## config.mk

```make
export PLATFORM = asap7
export DESIGN_NAME = unified_mem_arbiter
export DESIGN_NICKNAME = d
export VERILOG_FILES = /design/src/rtl/unified_mem_arbiter.sv
export SDC_FILE = /design/constraint.sdc
export NUM_CORES = 1
export LEC_CHECK = 0
export BUFFER_PORTS_ARGS = -buffer_cell BUFx4_ASAP7_75t_R
export CORE_ASPECT_RATIO = 1.75
export CORE_MARGIN = 3
export CORE_UTILIZATION = 56
export CORNER = BC
export DETAILED_ROUTE_END_ITERATION = 12
export HOLD_SLACK_MARGIN = 6.0
export PLACE_DENSITY = 0.94
export REMOVE_ABC_BUFFERS = 1
export SETUP_SLACK_MARGIN = 20.0
export SYNTH_ARGS = -nofsm -noshare
export SYNTH_HDL_FRONTEND = slang
export SYNTH_SLANG_ARGS = --single-unit
```

## constraint.sdc

```tcl
# times in ps, capacitances in fF
create_clock -name clk -period 529 [get_ports clk]
set_clock_uncertainty 10 [all_clocks]
set_input_delay 79.35 -clock clk [delete_from_list [all_inputs] [get_ports clk]]
set_output_delay 79.35 -clock clk [all_outputs]
set_load 10 [all_outputs]
```

## src/rtl/unified_mem_arbiter.sv

```systemverilog
// unified_mem_arbiter: shares one single-port synchronous RAM between fetch and load/store requesters.
// Define MEM_ARB_ROUND_ROBIN_EN for strict alternation instead of data priority with anti-starvation.
module unified_mem_arbiter #(
  parameter int AW           = 16,
  parameter int DW           = 16,
  parameter int READ_LAT     = 1,
  parameter int STARVE_LIMIT = 4
) (
  input  logic          clk,
  input  logic          reset,
  input  logic          if_req,
  input  logic [AW-1:0] if_addr,
  output logic          if_ack,
  output logic [DW-1:0] if_rdata,
  input  logic          d_req,
  input  logic          d_we,
  input  logic [AW-1:0] d_addr,
  input  logic [DW-1:0] d_wdata,
  output logic          d_ack,
  output logic [DW-1:0] d_rdata,
  output logic          mem_en,
  output logic          mem_we,
  output logic [AW-1:0] mem_addr,
  output logic [DW-1:0] mem_wdata,
  input  logic [DW-1:0] mem_rdata,
  output logic          busy,
  output logic          owner
);
  typedef enum logic [1:0] {IDLE, ISSUE, WAIT, ACK} state_t;
  state_t        state_q, state_d;
  logic [AW-1:0] addr_q, addr_d;
  logic [DW-1:0] wdata_q, wdata_d, if_rdata_q, if_rdata_d, d_rdata_q, d_rdata_d;
  logic          we_q, we_d, owner_q, owner_d, mem_en_q, mem_en_d, mem_we_q, mem_we_d;
  logic [1:0]    cnt_q, cnt_d;
  logic          grant, data_win;
  assign grant = (state_q == IDLE) & (if_req | d_req);
`ifdef MEM_ARB_ROUND_ROBIN_EN
  logic last_q, last_d;
  assign data_win = d_req & ~(if_req & last_q);
  assign last_d   = grant ? data_win : last_q;
  always_ff @(posedge clk or posedge reset)
    if (reset) last_q <= 1'b0;
    else       last_q <= last_d;
`else
  logic [3:0] starve_q, starve_d;
  assign data_win = d_req & ~(if_req & (starve_q == 4'(STARVE_LIMIT)));
  // consecutive data grants while a fetch waits, saturating at the limit
  assign starve_d = !grant ? starve_q :
                    !(data_win & if_req) ? 4'd0 :
                    (starve_q == 4'(STARVE_LIMIT)) ? starve_q : starve_q + 4'd1;
  always_ff @(posedge clk or posedge reset)
    if (reset) starve_q <= 4'd0;
    else       starve_q <= starve_d;
`endif
  always_comb begin
    state_d    = state_q;
    addr_d     = addr_q;
    wdata_d    = wdata_q;
    we_d       = we_q;
    owner_d    = owner_q;
    cnt_d      = cnt_q;
    if_rdata_d = if_rdata_q;
    d_rdata_d  = d_rdata_q;
    mem_en_d   = 1'b0;
    mem_we_d   = 1'b0;
    case (state_q)
      IDLE: if (grant) begin
        state_d  = ISSUE;
        owner_d  = data_win;
        addr_d   = data_win ? d_addr : if_addr;
        wdata_d  = data_win ? d_wdata : wdata_q;
        we_d     = data_win & d_we;
        mem_en_d = 1'b1;
        mem_we_d = data_win & d_we;
      end
      ISSUE: begin
        state_d = we_q ? ACK : WAIT;
        cnt_d   = 2'(READ_LAT - 1);
      end
      WAIT: if (cnt_q == 2'd0) begin
        state_d    = ACK;
        if_rdata_d = owner_q ? if_rdata_q : mem_rdata;
        d_rdata_d  = owner_q ? mem_rdata : d_rdata_q;
      end else cnt_d = cnt_q - 2'd1;
      default: state_d = IDLE;
    endcase
  end
  always_ff @(posedge clk or posedge reset)
    if (reset) begin
      state_q    <= IDLE;
      addr_q     <= '0;
      wdata_q    <= '0;
      we_q       <= 1'b0;
      owner_q    <= 1'b0;
      cnt_q      <= 2'd0;
      if_rdata_q <= '0;
      d_rdata_q  <= '0;
      mem_en_q   <= 1'b0;
      mem_we_q   <= 1'b0;
    end else begin
      state_q    <= state_d;
      addr_q     <= addr_d;
      wdata_q    <= wdata_d;
      we_q       <= we_d;
      owner_q    <= owner_d;
      cnt_q      <= cnt_d;
      if_rdata_q <= if_rdata_d;
      d_rdata_q  <= d_rdata_d;
      mem_en_q   <= mem_en_d;
      mem_we_q   <= mem_we_d;
    end
  assign if_ack    = (state_q == ACK) & ~owner_q;
  assign d_ack     = (state_q == ACK) & owner_q;
  assign if_rdata  = if_rdata_q;
  assign d_rdata   = d_rdata_q;
  assign mem_en    = mem_en_q;
  assign mem_we    = mem_we_q;
  assign mem_addr  = addr_q;
  assign mem_wdata = wdata_q;
  assign busy      = state_q != IDLE;
  assign owner     = owner_q;
endmodule

```

==> qor.csv, run 1 <==
metric,value,unit
run status,"finished, final reports clean",
Routed wire per std cell,2.18,um
CP cell instances,NAND2x2 -> BUFx4,
crit path time final,313,ps
Core Region,94.6,um^2
Reg2Reg Depth,6,
"Design Area, Final",73.8,um^2
end point of the critical path,busy,
vias in the first global route,4065,
Max Cap Viol,0,
Slew Limit Fails,0,
leading register cell type out of synthesis,DFFASRHQNx1,
GRT Resource Usage Total,0.0674,
P&R area growth vs syn,34.3,%
Slew headroom,0.236,
register area,28.8,um^2
Top Family by Delay on Critical Path,flip-flops,
post-cts hold buffer count,0,
Clock Latency Late Sink,46,ps
first-pass GRT wire length,2.18,mm
internal power,0.790,mW
Synth Warn #,1,
VDD IR-drop max,0.00386,V
drt total wl,1.44,mm
site row count,47,
Pwr Density,20500,nW/um^2
hold slack final,29.0,ps
Starting Density,0.581,
post-DP HPWL,1.17,mm
worst path buffer plus inverter count,1,
initial drt markers,122,
CTS Buf Count,9,
Routability Congestion,0.538,
root buf cell,BUFx4,
"most common cell after layout, fill and taps aside",BUFx4,
# clock sinks,76,
reg-to-reg startpoint,state_q[1],
Clock Pin Slew Worst Setup and Hold Paths,19,ps
Mapped Cells,364,
drt first pass iters,4,
mapped cell area,55.0,um^2
Switching Fraction,0.477,
DRC,0,
Max Fanout on Critical Path,20,
Sw Pwr,0.722,mW
final antenna-violating net count,0,
setup TNS,0,ps
crit path DAT,223,ps
Crit path depth,2,
via count,4086,
Top Ports,139,
Resize count post-CTS,0,
Clk pwr share,0.103,
Max Freq,3200,MHz
Final Setup Violations,0,
diodes inserted,0,
PnR Total Power,1.51,mW
Worst EP required,440,ps
Area after DPL,72.0,um^2
Die X,13.5,um
Hold Path Cell Cnt,1,
cell taking the most area after synthesis,DFFASRHQNx1,
CP peak stage delay,71,ps
Synth cell types,33,
area of the multi-input gates,19.4,um^2
R2R Path End,starve_q[3],
"FF+latch count, synth",76,
maximum level of the CTS H-tree,3,
final hold vios,0,
Synth top area share,0.524,
CTS tree,done,
CTS max path bufs,2,
nets,631,
fraction of layout cells with a size suffix above 1,0.388,
LEAKAGE,36.0,nW
most frequent cells in the layout,"BUFx4, INVx1, DFFASRHQNx1, TIEHIx1, OA21x2",
reg-to-reg setup timing slack,230,ps
critical path capture point type,output pin,
via/cell ratio,6.18,
RSZ-0062 raised after global routing,false,
I/O Buffers,138,
sequential fraction of design power,0.295,
fin crit share,0.591,
# fillers,435,
Critical Path Start Type,flip-flop,
crit path launch,state_q[1],
"slowest stage cell, crit path",DFFASRHQNx1,
ys async rst share,1.00,
Die Area,258,um^2
"Remaining Overflow, GRT",0,
post-synthesis sequential area ratio,0.524,
"top cells by area, synth","DFFASRHQNx1, OA21x2, INVx1",
largest net degree at the start of global routing,77,
CP Class,flip-flop to output pin,
Mapped Avg Cell Area,0.151,um^2
Comb pwr share,0.602,
Slew @ Worst Pin,244,ps
class of the most critical hold timing path,flip-flop to flip-flop,
"Setup Fix Bufs, Post-CTS",0,
Die Span Y,19.1,um
[registers in the layout, indices dropped and copies added, names as in the netlist]
register	count
d_rdata	16
if_rdata	16
mem_addr	16
mem_wdata	16
starve_q	4
cnt_q	2
state_q	2
mem_en	1
mem_we	1
owner	1
we_q	1
[stage by stage]
| step | setup slack (ps) | instances | util |
|---|---|---|---|
| 3_5_place_dp | 202 | 645 | 0.761 |
| 6_report | 216 | 661 | 0.781 |
| 3_3_place_gp | 207 | 645 | 0.761 |
| 4_1_cts | 217 | 661 | 0.781 |
| 5_1_grt | 209 | 661 | 0.781 |
| 2_1_floorplan | 249 | 413 | - |
[per-layer routing]
metal | up-vias | global-route usage | wire [um]
M1 | 1504 | - | -
M2 | 2129 | 0.0997 | 351
M3 | 343 | 0.143 | 737
M4 | 108 | 0.0427 | 204
M5 | 2 | 0.0448 | 151
M6 | 0 | 0 | 0
M7 | - | 0 | 0
[how the worst min path moves through the flow]
stage             startpoint       endpoint  slack (ps)
2_1_floorplan   mem_wdata[0]   mem_wdata[0]          27
3_3_place_gp   mem_wdata[12]  mem_wdata[12]          28
3_5_place_dp    mem_wdata[0]   mem_wdata[0]          29
4_1_cts         mem_wdata[0]   mem_wdata[0]          29
5_1_grt        mem_wdata[11]  mem_wdata[11]          30
6_report       mem_wdata[11]  mem_wdata[11]          29
[Yosys cell counts (all sizes together), types with 6 or more instances]
master,n
INV,80
OA211,17
AND3,18
BUF,26
DFFASRHQN,76
NAND2,35
AOI22,16
NOR2,19
AO221,16
OA21,34
AO21,6
[final cells by class]
type,count,area share
inverter,80,0.0480
clock buffer,16,0.0257
sequential,76,0.390
tie,76,0.0450
tap,94,0.0371
multi-input combinational,181,0.263
timing repair buffer,138,0.191
[cells by family (layout without fill, tap and decap cells)]
logic type	Yosys count	after routing	share of synthesized area
buffers and inverters	106	234	0.121
AOI/OAI and AO/OA	94	94	0.207
and+or+nand+nor	85	85	0.141
DFF	76	76	0.524
xor gates and xnor gates	2	2	0.00584
other	1	76	0.000796
[power groups by stage]
stage / sequential [mW] / combinational [mW] / clock, mW
6_report: 0.446 / 0.911 / 0.155
5_1_grt: 0.453 / 0.941 / 0.161
4_1_cts: 0.447 / 0.918 / 0.156
3_5_place_dp: 0.453 / 0.916 / 0
3_3_place_gp: 0.449 / 0.908 / 0
2_1_floorplan: 0.443 / 0.671 / 0
Note: power is estimated with default switching activity, not from simulation.
==> run 2, diff against run 1 <==
Settings changed: CORE_UTILIZATION 56 to 47, PLACE_DENSITY 0.94 to 0.85.
Clock period 529 ps to 280 ps, I/O delays scaled along.
==> qor.csv, run 2 (same netlist as run 1, synthesis figures left out) <==
metric,value,unit,change
most frequent cells in the layout,"BUFx4, INVx1, DFFASRHQNx1, TIEHIx1",,
post-DP HPWL,1.20,mm,+2.9%
largest net degree at the start of global routing,42,,-45%
first-pass GRT wire length,2.26,mm,+3.5%
"Design Area, Final",77.5,um^2,+4.9%
R2R Path End,if_rdata[1],,
Slew headroom,0.639,,+0.403
Resize count post-CTS,0,,unchanged
"most common cell after layout, fill and taps aside",BUFx4,,
drt total wl,1.48,mm,+2.5%
Post-Place Setup Slack,45.9,ps,-156 ps
VDD IR-drop max,0.00684,V,+77%
Clock Latency Late Sink,46,ps,about the same
Clock Pin Slew Worst Setup and Hold Paths,18,ps,-2 ps
maximum level of the CTS H-tree,3,,unchanged
Slew Limit Fails,0,,unchanged
via count,4223,,+3.4%
CTS tree,done,,
Critical Path Start Type,flip-flop,,
GR Util M3,0.135,,-0.00809
nets,677,,+7.3%
# fillers,581,,+34%
drt first pass iters,4,,unchanged
end point of the critical path,busy,,
Routability Congestion,0.542,,+0.72%
# clock sinks,76,,unchanged
site row count,52,,+11%
vias in the first global route,4212,,+3.6%
DRT M2 WL,377,um,+7.4%
fin crit share,0.872,,
Reg2Reg Depth,6,,unchanged
Max Cap Viol,0,,unchanged
Final Setup Violations,0,,unchanged
critical path capture point type,output pin,,
via/cell ratio,5.90,,-4.6%
Die Area,288,um^2,+12%
M4 wire length,168,um,-18%
CTS Buf Count,9,,unchanged
hold slack final,8.23,ps,-20.8 ps
root buf cell,BUFx4,,
Routed wire per std cell,2.07,um,-5.4%
I/O Buffers,138,,unchanged
reg-to-reg setup timing slack,49,ps,-182 ps
setup TNS,0,ps,unchanged
run status,"finished, final reports clean",,
Die X,14.2,um,+5.1%
final hold vios,0,,unchanged
Max Freq,4100,MHz,
PnR Total Power,2.86,mW,+89%
crit path launch,state_q[0],,
Area after DPL,73.0,um^2,+1.5%
GRT Resource Usage Total,0.0625,,-0.00484
Pwr Density,36900,nW/um^2,+80%
reg-to-reg startpoint,state_q[0],,
Die Span Y,20.3,um,+6.3%
crit path DAT,192,ps,-31 ps
area of the multi-input gates,19.4,um^2,unchanged
"Remaining Overflow, GRT",0,,unchanged
routed wire length on M3,761,um,+3.3%
RSZ-0062 raised after global routing,false,,
Worst EP required,228,ps,-212 ps
class of the most critical hold timing path,input port to flip-flop,,
LEAKAGE,38.4,nW,+6.7%
M2 usage in global routing,0.0953,,-0.00435
final antenna-violating net count,0,,unchanged
fraction of layout cells with a size suffix above 1,0.433,,+0.0450
P&R area growth vs syn,41.0,%,
diodes inserted,0,,unchanged
Core Region,114,um^2,+20%
GR Util M4,0.0323,,-0.0104
CTS max path bufs,2,,unchanged
DRC,0,,unchanged
Starting Density,0.483,,-0.0979
Slew @ Worst Pin,115,ps,-129 ps
peak-usage layer in the global routing report,M3,,
Max Fanout on Critical Path,18,,-10%
setup ws final,35.9,ps,-181 ps
Top Ports,139,,unchanged
initial drt markers,111,,-9.0%
register area,28.8,um^2,unchanged
crit path time final,244,ps,
CP Class,flip-flop to output pin,,
==> run 2: stage by stage <==
stage | instances | util
global route | 716 | 0.681
detailed placement | 663 | 0.642
floorplan | 413 | -
global placement | 663 | 0.642
finish | 716 | 0.681
CTS | 713 | 0.678
==> run 2: timing repair <==
action	CTS	global route
gates cloned	0	0
hold endpoints to repair	53	0
hold buffers	34	0
endpoints found under the setup margin	1	1
setup buffers	1	3
==> run 2: critical path, stage by stage, from the launching register on <==
cell	delay, ps
DFFASRHQNx1	44
BUFx6f	18
NAND2x2	10
BUFx3	32
BUFx4	35
==> run 2: worst min-delay path by stage <==
stage	start	cells after the start	endpoint	slack [ps]
2_1_floorplan	mem_wdata[0]	1	mem_wdata[0]	27
3_5_place_dp	mem_wdata[10]	1	mem_wdata[10]	28
5_1_grt	if_req	3	starve_q[0]	6
3_3_place_gp	mem_wdata[12]	1	mem_wdata[12]	28
4_1_cts	if_req	3	starve_q[0]	7
6_report	if_req	3	starve_q[0]	8
==> run 2: per-layer routing <==
metal,vias up,share of wire
M5,0,0.12
M4,107,0.11
M7,-,0
M6,0,0
M3,290,0.51
M2,2231,0.25
M1,1595,-
==> run 2: area by class of cell <==
cell class / instances / share of cell area
flip-flops and latches: 76 / 0.372
clock buffers: 10 / 0.0149
multi-input cells: 181 / 0.251
well taps: 104 / 0.0391
inverters: 80 / 0.0457
tie cells: 76 / 0.0429
repair buffers: 184 / 0.229
clock inverters: 5 / 0.00565
==> run 2: power breakdown <==
part,switching [mW],internal (mW)
clock,0.147,0.112
combinational,1.10,0.668
sequential,0.134,0.691
==> run 3, diff against run 2 <==
Settings changed: ABC_AREA set to 1, CORE_UTILIZATION 47 to 48, PLACE_DENSITY 0.85 to 0.86.
==> qor.csv, run 3 <==
metric,value,unit,change
LEAKAGE,42.7,nW,+11%
Routed wire per std cell,1.90,um,-8.2%
PnR Total Power,2.97,mW,+3.9%
fin crit share,0.841,,-0.0307
final hold vios,0,,unchanged
CTS Buf Count,9,,unchanged
Max Cap Viol,0,,unchanged
Worst EP required,228,ps,about the same
Die X,14.3,um,+0.96%
Synth cell types,24,,-27%
Clock Latency Late Sink,48,ps,+2 ps
Synth top area share,0.497,,-0.0275
largest net degree at the start of global routing,34,,-19%
critical path capture point type,output pin,,
drt total wl,1.55,mm,+4.9%
crit path time final,236,ps,-8.61 ps
via/cell ratio,5.36,,-9.1%
CTS max path bufs,2,,unchanged
crit path launch,owner,,
Mapped Avg Cell Area,0.136,um^2,-9.8%
mapped cell area,58.0,um^2,+5.5%
"Remaining Overflow, GRT",0,,unchanged
nets,779,,+15%
Max Fanout on Critical Path,5,,-13
cell with the most instances after synthesis,NAND2x1,,
Routability Congestion,0.540,,-0.39%
Clock Pin Slew Worst Setup and Hold Paths,21,ps,+3 ps
via count,4385,,+3.8%
DRC,0,,unchanged
diodes inserted,0,,unchanged
Slew @ Worst Pin,107,ps,-8.03 ps
leading register cell type out of synthesis,DFFASRHQNx1,,
Final Setup Violations,0,,unchanged
root buf cell,BUFx4,,
Slew headroom,0.664,,+0.0251
Slew Limit Fails,0,,unchanged
setup TNS,0,ps,unchanged
class of the most critical hold timing path,input port to async pin,,
Critical Path Start Type,flip-flop,,
"top cells by count, synth","NAND2x1, INVx1, DFFASRHQNx1",,
# fillers,565,,-2.8%
Resize count post-CTS,0,,unchanged
post-DP HPWL,1.24,mm,+3.1%
register area,28.8,um^2,unchanged
"top cells by area, synth","DFFASRHQNx1, NAND2x1, AOI21x1",,
site row count,52,,unchanged
Die Area,294,um^2,+2.1%
# clock sinks,76,,unchanged
Starting Density,0.500,,+0.0168
crit path DAT,184,ps,-9 ps
CP Class,flip-flop to output pin,,
P&R area growth vs syn,45.8,%,
Die Span Y,20.5,um,+1.2%
Pwr Density,35100,nW/um^2,-4.8%
"FF+latch count, synth",76,,unchanged
Core Region,116,um^2,+2.0%
CTS tree,done,,
vias in the first global route,4471,,+6.1%
maximum level of the CTS H-tree,3,,unchanged
RSZ-0062 raised after global routing,false,,
most frequent cells in the layout,"NAND2x1, BUFx4, INVx1, DFFASRHQNx1, TIEHIx1",,
ys async rst share,1.00,,unchanged
run status,"finished, final reports clean",,
Post-Place Setup Slack,55.1,ps,+9.20 ps
reg-to-reg startpoint,state_q[0],,
Max Freq,4250,MHz,+3.7%
final antenna-violating net count,0,,unchanged
fraction of layout cells with a size suffix above 1,0.338,,-0.0955
area of the multi-input gates,24.5,um^2,+26%
I/O Buffers,138,,unchanged
cell taking the most area after synthesis,DFFASRHQNx1,,
VDD IR-drop max,0.00918,V,+34%
setup ws final,44.5,ps,+8.61 ps
initial drt markers,49,,-56%
reg-to-reg setup timing slack,52,ps,+3 ps
"most common cell after layout, fill and taps aside",NAND2x1,,
Synth Warn #,1,,unchanged
post-synthesis sequential area ratio,0.497,,-0.0275
drt first pass iters,4,,unchanged
Mapped Cells,426,,+17%
hold slack final,6.41,ps,-1.82 ps
first-pass GRT wire length,2.41,mm,+6.5%
GRT Resource Usage Total,0.0639,,+0.00139
Top Ports,139,,unchanged
[run 3: cell count changes in the layout (fill, tap and decap cells not counted), moves of 16 or more]
cell,previous run,this run
NAND2x1,33,164
AOI21x1,0,35
OA21x2,34,0
BUFx2,34,65
AO221x1,16,0
AOI22x1,16,0
[run 3: critical path, cell delays in order (launching register included)]
cell	delay (ps)
DFFASRHQNx1	57
INVx1	29
AND3x1	23
BUFx4	25
[run 3: report_power, final]
group	total (mW)	switching, mW	internal, mW
registers	0.755	0.0782	0.676
logic	1.93	1.29	0.638
clock network	0.286	0.151	0.135
total	2.97	1.52	1.45
[run 3: layout make-up]
| class | count | area share |
|---|---|---|
| clock buffers | 11 | 0.0164 |
| flip-flops and latches | 76 | 0.341 |
| tie cells | 76 | 0.0393 |
| inverters | 80 | 0.0424 |
| well taps | 104 | 0.0359 |
| repair buffers | 211 | 0.232 |
| multi-input cells | 256 | 0.289 |
| clock inverters | 4 | 0.00448 |
[run 3: metal layers]
metal / global-route usage / routed length, um / vias to the layer above
M7: 0 / 0 / -
M6: 0 / 0 / 0
M5: 0.0240 / 79 / 2
M4: 0.0541 / 260 / 68
M3: 0.129 / 767 / 259
M2: 0.107 / 444 / 2322
M1: - / - / 1734
[run 3: path summary, 6_finish.rpt]
kind / to / depth (start not counted)
max: d_ack / 3
min: mem_wdata[10] / 2
max reg2reg: d_rdata[5] / 7
min reg2reg: mem_wdata[5] / 3
max in group asynchronous: d_rdata[1] / 3
min in group clk: mem_we / 3
[run 3: cells by family (layout without fill, tap and decap cells)]
family	count (synthesis)	in the layout	synth area share
compound gates	45	45	0.0912
buf+inv	93	306	0.0809
other cells	1	76	0.000754
simple gates	209	209	0.325
flops	76	76	0.497
xor+xnor	2	2	0.00553
[run 3: through the flow]
| step | area (um^2) | utilization | instances |
|---|---|---|---|
| after floorplan | 60.2 | - | 488 |
| after global placement | 78.1 | 0.673 | 738 |
| after detailed placement | 78.1 | 0.673 | 738 |
| after CTS | 84.6 | 0.729 | 818 |
| after global routing | 84.6 | 0.729 | 818 |
| final | 84.6 | 0.729 | 818 |
[run 3: what timing repair did]
item                      in CTS  in global routing
setup buffers                  0                  0
hold endpoints to repair      66                  0
hold buffers                  65                  0
